File: src/rtl/dff_pipeline.sv
// Elastic WIDTH x DEPTH register pipeline with valid/ready on both sides,
// bubble collapse, synchronous flush and a registered occupancy count.
module dff_pipeline #(
  parameter int unsigned WIDTH = 8,
  parameter int unsigned DEPTH = 4,
  parameter int unsigned CNT_W = $clog2(DEPTH + 1)
) (
  input  logic             clk,
  input  logic             reset,
  input  logic             in_valid,
  output logic             in_ready,
  input  logic [WIDTH-1:0] in_data,
  output logic             out_valid,
  input  logic             out_ready,
  output logic [WIDTH-1:0] out_data,
  input  logic             flush,
  output logic [CNT_W-1:0] count
);

  logic [WIDTH-1:0] r_data [DEPTH];
  logic [DEPTH-1:0] r_v;
  logic [CNT_W-1:0] r_count;

  logic [DEPTH-1:0] w_adv;
  logic [DEPTH-1:0] w_load;
  logic [DEPTH-1:0] w_mv;
  logic [WIDTH-1:0] w_src [DEPTH];
  logic             w_space;
  logic             w_in_xfer;
  logic             w_out_xfer;

  // Advance chain: a stage moves when it is valid and the stage after it has room.
  always_comb begin
    w_adv   = '0;
    w_space = out_ready;
    for (int i = DEPTH - 1; i >= 0; i--) begin
      w_adv[i] = r_v[i] & w_space;
      w_space  = ~r_v[i] | w_adv[i];
    end
  end

  assign w_load     = ~r_v | w_adv;
  assign in_ready   = ~flush & w_load[0];
  assign out_valid  = r_v[DEPTH-1] & ~flush;
  assign out_data   = r_data[DEPTH-1];
  assign count      = r_count;
  assign w_in_xfer  = in_valid & in_ready;
  assign w_out_xfer = out_valid & out_ready;

  // Per-stage source word and whether a valid word moves in this cycle.
  for (genvar g = 0; g < DEPTH; g++) begin : g_src
    if (g == 0) begin : g_head
      assign w_src[g] = in_data;
      assign w_mv[g]  = w_in_xfer;
    end else begin : g_body
      assign w_src[g] = r_data[g-1];
      assign w_mv[g]  = w_adv[g-1];
    end
  end

  always_ff @(posedge clk or negedge reset) begin
    if (!reset) begin
      r_v     <= '0;
      r_count <= '0;
      for (int i = 0; i < DEPTH; i++) begin
        r_data[i] <= '0;
      end
    end else if (flush) begin
      r_v     <= '0;
      r_count <= '0;
    end else begin
      for (int i = 0; i < DEPTH; i++) begin
        if (w_load[i]) begin
          r_v[i] <= w_mv[i];
          if (w_mv[i]) begin
            r_data[i] <= w_src[i];
          end
        end
      end
      if (w_in_xfer && !w_out_xfer) begin
        r_count <= r_count + CNT_W'(1);
      end else if (!w_in_xfer && w_out_xfer) begin
        r_count <= r_count - CNT_W'(1);
      end
    end
  end

endmodule

File: config.mk
export PLATFORM = asap7
export DESIGN_NAME = dff_pipeline
export DESIGN_NICKNAME = d
export VERILOG_FILES = /design/src/rtl/dff_pipeline.sv
export SDC_FILE = /design/constraint.sdc
export NUM_CORES = 1
export LEC_CHECK = 0
export BUFFER_PORTS_ARGS = -buffer_cell BUFx2_ASAP7_75t_R
export CAP_MARGIN = 0
export CORE_ASPECT_RATIO = 0.75
export CORE_MARGIN = 0.5
export CORE_UTILIZATION = 40
export CORNER = BC
export DETAILED_ROUTE_END_ITERATION = 8
export SLEW_MARGIN = 20
export SYNTH_ARGS = -nofsm -noshare
export SYNTH_HDL_FRONTEND = slang
export SYNTH_SLANG_ARGS = --single-unit
File: constraint.sdc
# times in ps, capacitances in fF
create_clock -name clk -period 290 [get_ports clk]
set_clock_uncertainty 15 [all_clocks]
set_input_delay 29 -clock clk [delete_from_list [all_inputs] [get_ports clk]]
set_output_delay 29 -clock clk [all_outputs]
set_load 1 [all_outputs]
* Yosys cells after proc, flatten, opt, wreduce, memory -nomap -nowiden *
Index checks and enable logic that the tools add are counted.
W data, S select, Z words.

storage, ports and cells
  output and inout bits = 13
  bits of input ports = 13
  bits in registers = 39

operators by class
  reductions and logical operators = 13
  add/sub/neg operators = 2
  bitwise logic cells = 17
  mux-type cells = 8

operators with widths
  kind                   number
  $reduce_and A3 Y1      4
  $mux W3                3
  $and A1 B1 Y1          8
  $reduce_bool A2 Y1     4
  $mux W1                4
  $mux W4                1
  $not A1 Y1             4
  $not A4 Y4             1
  $or A4 B4 Y4           1
  $add A3 B1 Y3 const B  1
  $or A1 B1 Y1           3
  $reduce_bool A3 Y1     1
  $sub A3 B1 Y3 const B  1
  $logic_and A1 B1 Y1    2
  $logic_not A1 Y1       2

* Depth between registers and ports, before layout *
Gate-level depths: netlist of run 1.

  depth after elaboration = 15
  mapped depth = 6
  gate-level depth less buffers = 5

* Worst setup path after synthesis of run 1 *
Ideal clock, no wire load.

  path type = register to register
  start point = reg r_v[3]
  end point = reg r_count[1] (netlist: count[1])
  path slack = 71.9 ps
  clock period less this slack = 218.1 ps
  buffers on the path = 1
  stages on the path, launching flop included = 7
  arrival = 188.4 ps
  cell sequence = DFFASRHQNx1 -> OR4x1 -> OA211x2 -> BUFx12f -> NAND3x2 -> AND4x1 -> AO211x2

between the ends
  word-level cells in the longest chain between the ends = 13

RTL lines
  what                                                            line    text
  start, declared                                                 21      logic [DEPTH-1:0] r_v;
  start signal, assigned by index                                 74      r_v[i] <= w_mv[i];
  $and A1 B1 Y1 / $not A1 Y1 (equally long branches)              37, 38
  $or A1 B1 Y1                                                    38      w_space = ~r_v[i] | w_adv[i];
  $and A1 B1 Y1                                                   37      w_adv[i] = r_v[i] & w_space;
  $or A1 B1 Y1                                                    38
  $and A1 B1 Y1                                                   37
  $or A1 B1 Y1                                                    38
  $and A1 B1 Y1                                                   37
  $or A4 B4 Y4                                                    42      assign w_load = ~r_v | w_adv;
  $and A1 B1 Y1                                                   43      assign in_ready = ~flush & w_load[0];
  $and A1 B1 Y1                                                   47      assign w_in_xfer = in_valid & in_ready;
  $logic_and A1 B1 Y1 / $logic_not A1 Y1 (equally long branches)  80, 82
  $mux W3 / $logic_and A1 B1 Y1 (equally long branches)           80, 82
  $mux W3 / $reduce_bool A3 Y1 (equally long branches)            --
  end signal, assigned                                            81      r_count <= r_count + CNT_W'(1);
  end signal, assigned                                            83      r_count <= r_count - CNT_W'(1);
  end, declared                                                   22      logic [CNT_W-1:0] r_count;

Several ways; a longest one is shown, not always the timed one.
A chain may end at the register's enable or synchronous reset.

* Final worst setup path of run 1 *
Ends and elaborated chain as after synthesis.

==> impl_results.md, run 1 <==
* Status: finished, final reports clean
* DP HPWL at approximately 270 µm
* Hold Crit Start: in_valid
* WP data arrival at 240 ps
* Number of buffers created by CTS at 5
* R2R depth at 5
* Leak Pwr at approximately 15 nW
* Ys async rst share at 1.00
* R2r setup slk at 61 ps
* First-pass GRT wire length at 653 µm
* H-tree Lvls at 2
* Placement row count at 26
* Post-Syn Area at ~27 µm²
* Starting Density at 0.408
* Crit path max fanout at 7
* Drt total wl at 364 µm
* M3 wire len at 156 µm
* Mean Syn Cell Area at 0.157 µm²
* Largest net degree at the start of global routing at 40
* DR WL M4 at about 24 µm
* Cell count after synthesis at approximately 170
* Die Height at 8.11 µm
* Area Overhead vs Synth at 22.0%
* Via count at between 1,500 and 2,000
* Full die area at 84.9 µm²
* Flops & latches, synth at 39
* DR DRC count at 0
* Wl on M2 at 175 µm
* Number of gates resized after CTS at 0
* FF-to-FF End: count[1]
* HP Class: input pin to register
* Hold Violations, Final at 0
* Dpl ws at approximately 67 ps
* Worst slew pin tran at 127 ps
* Hold-fix buffers, CTS at 19
* Post-layout min period at 229 ps
* Die width at 10.5 µm
* Slew Limit Headroom at 0.605
* CTS sink cnt at 39
* RSZ-0062 raised after global routing: no
* Share of cells above drive strength 1 at 0.347
* VDD IR max at 3880 µV
* Critical path class: register to register
* Diodes inserted at 0
* CP Launch Type: register
* Vias in the first global route at 1,527
* Reg clk slew, reported paths at 25 ps
* Worst EP required at 301 ps
* DRT iter0 DRCs at 23
* Setup TNS Final at 0 ps
* Yosys cell types at 21
* IO Port Bufs at 25
* Max-slew violation count at 0
* Detailed Routing Iterations Pass 1 at 3
* Routed wire length per instance at approximately 1.2 µm
* Setup bufs post-CTS at 0
* Core footprint at 66.0 µm²
* CTS tree: built
* Ports at 26
* Worst setup margin at between 60 and 70 ps
* GRT Total Usage at 0.0598
* Final setup vio count at 0
* PD cells at around 15,000 nW/µm²
* Max-cap violations at 0
* Hold Path Depth at 3
* # nets final at 260
* RePlAce Congestion at around 0.53
* Final critical-path share of the clock period at 0.790
* Most common flop cell mapped by yosys: DFFASRHQNx1
* Worst-case clock buffer depth at 2
* Warning count from the yosys run at 1
* DRT antenna net count at 0
* Max Clock Freq at 4370 MHz
* Root Buffer: BUFx2
* Critical R2R Launch: r_v[3]
* Grt ovf at 0
* CP endpoint kind: register
* Via density at roughly 5.3
* Hold Path End: r_v[0]
* Sequential share of the synthesized area at 0.549
* Skew-Pair Late Insertion Delay at 38 ps
## per-stage QoR
step                      hold slack, ps  cells  utilization  instance area, µm²  total power [mW]
after floorplan                    -2.90    210            -                28.6             0.347
after global placement              23.9    273        0.466                30.7             0.363
after detailed placement            24.3    273        0.466                30.7             0.365
after CTS                           1.85    300        0.498                32.9             0.486
after global routing               0.874    300        0.498                32.9             0.499
final                               2.71    300        0.498                32.9             0.482
## critical path: stages, from the launching register on
cell and delay (ps):
DFFASRHQNx1 58, OR4x1 38, OA211x2 38, AO21x1 28
NOR2x1 15, AO211x2 22
## report_power, final
group          total, mW  switching, mW  internal, mW
clock              0.119         0.0640        0.0553
combinational      0.105         0.0482        0.0570
sequential         0.258         0.0293         0.228
total              0.482          0.142         0.341
## cell families (layout without fill, tap and decap cells)
family / Yosys count / after routing / share of synthesized area
other: 1 / 39 / 0.00162
buffers and inverters: 33 / 71 / 0.0769
AOI/OAI and AO/OA: 47 / 47 / 0.189
DFF: 39 / 39 / 0.549
and+or+nand+nor: 52 / 52 / 0.183
## registers in the layout (all words and copies together), names as in the netlist
| name | cells |
|---|---|
| out_data | 8 |
| r_data | 24 |
| count | 3 |
| r_v | 4 |
## final cells by class
class / count / area [µm²]
clock buffer: 8 / 0.744
fill: 377 / 33.1
inverter: 18 / 0.787
multi-input combinational: 99 / 10.0
sequential: 39 / 14.8
tap: 52 / 1.52
tie: 39 / 1.71
timing repair buffer: 45 / 3.30
## cells in the final DEF (no fill, tap or decap)
cell type	count
NOR2x1	14
OR3x1	3
NAND3x1	2
AND4x1	1
NAND3x2	1
TIEHIx1	39
NAND2x1	10
OA21x2	12
AOI21x1	17
AO21x1	13
OR4x1	1
AO211x2	1
OA211x2	2
AO32x1	1
DFFASRHQNx1	39
AND2x2	17
BUFx12	1
INVx1	18
AOI211x1	1
BUFx3	1
BUFx2	51
AND3x1	3
## Yosys cell counts (2+ instances only)
cell type | n | area share
AOI21x1 | 17 | 0.074
OA211x2 | 2 | 0.0087
OA21x2 | 12 | 0.045
AO21x1 | 13 | 0.042
AND3x1 | 3 | 0.0097
INVx1 | 18 | 0.029
OR3x1 | 3 | 0.0097
AND2x2 | 17 | 0.055
NOR2x1 | 14 | 0.045
BUFx2 | 14 | 0.038
DFFASRHQNx1 | 39 | 0.55
NAND2x1 | 10 | 0.032
NAND3x1 | 2 | 0.012
## metal layers
metal  share of wire  vias to the layer above  track usage
M7                 0                        -            0
M6                 0                        0            0
M5             0.022                        0       0.0175
M4             0.066                       16       0.0252
M3              0.43                       49        0.103
M2              0.48                      880        0.151
M1                 -                      657            -
## how the worst max path moves through the flow
stage / startpoint / endpoint / cells after the start / slack (ps)
after floorplan: r_v[3] / count[1] / 6 / 72
after global placement: r_v[3] / count[1] / 5 / 70
after detailed placement: r_v[3] / count[1] / 5 / 67
after CTS: r_v[3] / count[1] / 5 / 61
after global routing: r_v[3] / count[1] / 5 / 57
final: r_v[3] / count[1] / 5 / 61
Note: power is estimated with default switching activity, not from simulation.
==> run 2, diff against run 1 <==
Clock period 290 ps to 203 ps, I/O delays scaled along.
==> run 2 against run 1 <==
Effect of this change:
- clock power up 46%
- count of clock-buffer cells in the layout unchanged
- non-clock buffer count up 19
- combinational power up 52%
- critical path depth unchanged
- routed wire length up 8.0%
- critical path type unchanged
- fmax up 15%
- flip-flop and latch count unchanged
- via count up 4.7%
==> impl_results.md, run 2 (synthesis gave the netlist of run 1 again) <==
* Largest reg by FF count: r_data
* Final setup vio count at 0 (unchanged)
* Wl on M2 at 184 µm (+5.1%)
* Via density at 5.26 (-1.5%)
* # nets final at 279 (+7.3%)
* Full die area at 84.9 µm² (unchanged)
* Setup TNS Final at 0 ps (unchanged)
* Final critical-path share of the clock period at 0.985 (+0.195)
* Most common cell after layout, fill and taps aside: BUFx2
* Worst EP required at 214 ps (-87 ps)
* Vias in the first global route at 1,586 (+3.9%)
* Starting Density at 0.408 (unchanged)
* Share of cells above drive strength 1 at 0.408 (+0.0615)
* Skew-Pair Late Insertion Delay at 39 ps (about the same)
* Area Overhead vs Synth at 28.6%
* Hold WS at 0.762 ps (-1.95 ps)
* Placement row count at 26 (unchanged)
* CTS tree: built
* Max-slew violation count at 0 (unchanged)
* DR DRC count at 0 (unchanged)
* DRT antenna net count at 0 (unchanged)
* Max-cap violations at 0 (unchanged)
* Reg clk slew, reported paths at 26 ps (about the same)
* Largest net degree at the start of global routing at 34 (-15%)
* RSZ-0062 raised after global routing: yes
* Root Buffer: BUFx2
* Grt ovf at 0 (unchanged)
* VDD IR max at 4610 µV (+19%)
* Routed wire length per instance at 1.23 µm (+1.5%)
* Crit-path cells: OR4x1 -> OA211x2 -> AO21x2 -> NOR2x2 -> AO211x2
* First-pass GRT wire length at 671 µm (+2.8%)
* Die Height at 8.11 µm (unchanged)
* Slew Limit Headroom at 0.662 (+0.0570)
* Ports at 26 (unchanged)
* Post-layout min period at 200 ps (-29.0 ps)
* Die width at 10.5 µm (unchanged)
* DP HPWL at 266 µm (about the same)
* H-tree Lvls at 2 (unchanged)
* WP data arrival at 211 ps (-29 ps)
* Status: finished, final reports clean
* Leak Pwr at 16.4 nW (+12%)
* Leading cell types in the layout, fill and taps excluded: BUFx2 (59), DFFASRHQNx1 (39), TIEHIx1 (39), INVx1 (18)
* HP Class: input pin to register
* DRT iter0 DRCs at 42 (+83%)
* Hold Violations, Final at 0 (unchanged)
* Max Clock Freq at 5000 MHz (+15%)
* CTS sink cnt at 39 (unchanged)
* Worst-case clock buffer depth at 2 (unchanged)
* Fin cells at 319 (+6.3%)
* DR WL M4 at 24 µm (unchanged)
* Max FFs per register at 24 (unchanged)
* Detailed Routing Iterations Pass 1 at 4 (+1)
* Drt total wl at 393 µm (+8.0%)
* Via count at 1,678 (+4.7%)
* RePlAce Congestion at 0.534 (about the same)
* GRT Total Usage at 0.0610 (+0.00115)
* Final core occ at 0.525 (+0.0267)
* IO Port Bufs at 25 (unchanged)
* Diodes inserted at 0 (unchanged)
* M3 wire len at 175 µm (+12%)
* Critical-path top delay cell: DFFASRHQNx1
* CP Launch Type: register
* Crit path max fanout at 7 (unchanged)
* Core footprint at 66.0 µm² (unchanged)
* PD cells at 20,200 nW/µm² (+38%)
* CP endpoint kind: register
* Critical path class: register to register
* Max incr delay on CP at 47 ps (-11 ps)
* Worst slew pin tran at 108 ps (-18.2 ps)
* DP Cell Count at 277 (+1.5%)
* Number of buffers created by CTS at 5 (unchanged)
[run 2: changes by cell type in the layout (fill, tap and decap cells not counted), sizes merged]
cell / change
BUF: +19
[run 2: worst max-delay path: cells and delay by family (launching register included)]
kind             cells  cell delay (ps)
flip-flops           1               47
AO/OA/AOI/OAI        3               83
AND/OR/NAND/NOR      2               41
[run 2: timing repair]
action,4_1_cts,5_1_grt
resized for setup,1,4
setup buffers,2,3
endpoints found under the hold margin,52,2
hold buffers,27,2
setup endpoints to repair,3,11
pin swaps,0,4
[run 2: power breakdown]
group	leakage (nW)	switching, mW	total, mW	internal (mW)
registers	4.64	0.0414	0.368	0.326
clock network	0.565	0.0901	0.174	0.0836
logic	11.2	0.0721	0.160	0.0877
[run 2: routing by layer]
metal	vias up	global-route usage	part of all wire
M1	695	-	-
M2	910	0.158	0.47
M3	60	0.107	0.45
M4	13	0.0195	0.061
M5	0	0.0165	0.018
M6	0	0	0
M7	-	0	0
[run 2: area by class of cell]
type                    count  area (µm²)
tie cells                  39        1.71
fillers                   367        31.3
clock buffers               8       0.787
flip-flops and latches     39        14.8
repair buffers             64        4.83
well taps                  52        1.52
multi-input cells          99        10.2
inverters                  18       0.787
[run 2: metrics by stage]
stage | cell area [µm²] | total power [mW] | worst slack [ps]
after floorplan | 28.6 | 0.496 | -12.3
after global placement | 31.1 | 0.520 | 0.634
after detailed placement | 31.1 | 0.522 | -0.130
after CTS | 34.0 | 0.704 | 0.570
after global routing | 34.6 | 0.726 | -2.51
final | 34.6 | 0.701 | 3.04
[run 2: worst paths after layout]
check / from / slack, ps / endpoint / cells after the start
min in group asynchronous: reset / 4 / r_data[10] / 3
setup / recovery: r_v[1] / 3 / count[1] / 5
hold reg to reg: r_data[16] / 24 / r_data[16] / 1
max in group asynchronous: reset / 114 / count[0] / 4
setup reg to reg: r_v[1] / 3 / count[1] / 5
hold / removal: in_data[3] / 0.8 / r_data[27] / 4
==> run 3, diff against run 2 <==
Clock period 203 ps to 230 ps, I/O delays scaled along.
==> run 3 against run 2 <==
Effect of this change:
- the flow now finishes with violations (hold timing)
- routed wire length fell by 9.9%
- non-clock buffer count fell by 16
- fmax shrank 9.5%
- clock power shrank 14%
- critical path depth unchanged
- global-route usage fell by 0.30 points
- sequential power shrank 12%
- die area did not move
- power fell by 13%
- critical path type unchanged
- largest power group unchanged
- highest routed layer unchanged
==> impl_results.md, run 3 (synthesis gave the netlist of run 1 again) <==
* Status: finished, violations left
* Violated checks: hold timing
* First-pass GRT wire length at 624 µm (-7.0%)
* Kind of cell adding the most delay to the critical path: compound AO/OA/AOI/OAI gates
* # fillers at 363 (-1.1%)
* Critical R2R Launch: r_v[1]
* Max FFs per register at 24 (unchanged)
* DRT antenna net count at 0 (unchanged)
* Via count at 1,577 (-6.0%)
* Max-cap violations at 0 (unchanged)
* Worst EP required at 241 ps (+28 ps)
* HP Class: input pin to asynchronous set/reset pin
* Max-slew violation count at 0 (unchanged)
* CTS sink cnt at 39 (unchanged)
* Share of cells above drive strength 1 at 0.355 (-0.0537)
* CP Launch Point: r_v[1]
* Comb pwr share at 0.220 (-0.008)
* RSZ-0062 raised after global routing: no
* VDD IR max at 4780 µV (+3.5%)
* Crit path max fanout at 7 (unchanged)
* DRT iter0 DRCs at 17 (-60%)
* Placed cell area at 30.9 µm² (-0.56%)
* Worst setup margin at 9.16 ps (+6.12 ps)
* Clock power share at 0.246 (-0.002)
* Buf+Inv Stages, Crit Path at 0 (unchanged)
* M3 wire len at 152 µm (-13%)
* Post-layout min period at 221 ps (+20.9 ps)
* Drt total wl at 354 µm (-9.9%)
* Die Height at 8.11 µm (unchanged)
* Critical path class: register to register
* Die width at 10.5 µm (unchanged)
* Worst-case clock buffer depth at 2 (unchanged)
* Setup TNS Final at 0 ps (unchanged)
* Leak Pwr at 14.9 nW (-8.9%)
* Vias in the first global route at 1,483 (-6.5%)
* Worst slew pin tran at 123 ps (+15.0 ps)
* H-tree Lvls at 2 (unchanged)
* Crit-path cells: OR4x1 -> OA211x2 -> AO21x1 -> NOR2x1 -> AO211x2
* DR DRC count at 0 (unchanged)
* IO Port Bufs at 25 (unchanged)
* Seq pwr share at 0.534 (+0.010)
* Number of gates resized after CTS at 0 (-1)
* Final instance area at 33.1 µm² (-4.4%)
* Grt ovf at 0 (unchanged)
* Starting Density at 0.408 (unchanged)
* DR top layer: M5
* DR WL M4 at 27 µm (+13%)
* Hold Violations, Final at 9 (+9)
* Placement row count at 26 (unchanged)
* Final setup vio count at 0 (unchanged)
* Slew Limit Headroom at 0.615 (-0.0470)
* RePlAce Congestion at 0.544 (+1.9%)
* CTS tree: built
* GRT Total Usage at 0.0579 (-0.00304)
* Most common cell after layout, fill and taps aside: BUFx2
* Dpl ws at 15.8 ps (+16.0 ps)
* FF-to-FF End: count[1]
* Setup bufs post-CTS at 0 (-2)
* Diodes inserted at 0 (unchanged)
* R2r setup slk at 9 ps (+6 ps)
* Leading cell types in the layout, fill and taps excluded: BUFx2 (52), DFFASRHQNx1 (39), TIEHIx1 (39), INVx1 (18)
* Int Power at 430 µW (-13%)
* Number of buffers created by CTS at 5 (unchanged)
* Power after layout at 608 µW (-13%)
* Via density at 5.20 (-1.1%)
* Routed wire length per instance at 1.17 µm (-5.2%)
* Skew-Pair Late Insertion Delay at 39 ps (about the same)
* Reg clk slew, reported paths at 25 ps (about the same)
* Detailed Routing Iterations Pass 1 at 3 (-1)
* Max incr delay on CP at 50 ps (+3 ps)
* # nets final at 263 (-5.7%)
* Area Overhead vs Synth at 23.0%
* Ports at 26 (unchanged)
* Full die area at 84.9 µm² (unchanged)
* Critical-path top delay cell: DFFASRHQNx1
* Largest net degree at the start of global routing at 40 (+18%)
* WP data arrival at 232 ps (+22 ps)
* DP HPWL at 259 µm (-2.4%)
* Hold WS at -1.74 ps (-2.51 ps)
* Switching share of power at 0.292 (+0.00157)
* CP Launch Type: register
* Largest reg by FF count: r_data
* CP endpoint kind: register
* R2R depth at 5 (unchanged)
* PD cells at 18,400 nW/µm² (-9.3%)
* Psw at 177 µW (-13%)
* Wl on M2 at 163 µm (-11%)
* Core footprint at 66.0 µm² (unchanged)
* Max Clock Freq at 4530 MHz (-9.5%)
* Final critical-path share of the clock period at 0.960 (-0.0249)
* Root Buffer: BUFx2
==> run 3: power groups by stage <==
stage	combinational, mW	sequential [mW]	clock, mW
6_report	0.134	0.324	0.150
5_1_grt	0.142	0.328	0.158
2_1_floorplan	0.111	0.326	0
3_3_place_gp	0.127	0.332	0
3_5_place_dp	0.128	0.333	0
4_1_cts	0.135	0.326	0.152
==> run 3: how the worst max path moves through the flow <==
stage | to | slack [ps] | cells past startpoint
detailed placement | count[1] | 16 | 5
CTS | count[1] | 11 | 5
floorplan | count[1] | 12 | 6
global placement | count[1] | 19 | 5
global route | count[1] | 6 | 5
finish | count[1] | 9 | 5
==> run 3: timing repair <==
| action | CTS | global route |
|---|---|---|
| hold endpoints to repair | 49 | 0 |
| hold buffers | 20 | 0 |
| setup endpoints to repair | 0 | 0 |
==> run 3: layout make-up <==
type / instances / area (µm²) / area share
clock buffers: 8 / 0.744 / 0.0225
inverters: 18 / 0.787 / 0.0238
multi-input cells: 99 / 10.0 / 0.303
flip-flops and latches: 39 / 14.8 / 0.446
well taps: 52 / 1.52 / 0.0458
tie cells: 39 / 1.71 / 0.0515
repair buffers: 48 / 3.54 / 0.107
==> run 3: stage by stage <==
step	instances	util
after floorplan	210	-
after global placement	275	0.469
after detailed placement	275	0.469
after CTS	303	0.502
after global routing	303	0.502
final	303	0.502
==> run 3: per-layer routing <==
layer | global-route usage | vias to the layer above
M1 | - | 663
M2 | 0.140 | 839
M3 | 0.103 | 59
M4 | 0.0257 | 16
M5 | 0.0185 | 0
M6 | 0 | 0
M7 | 0 | -
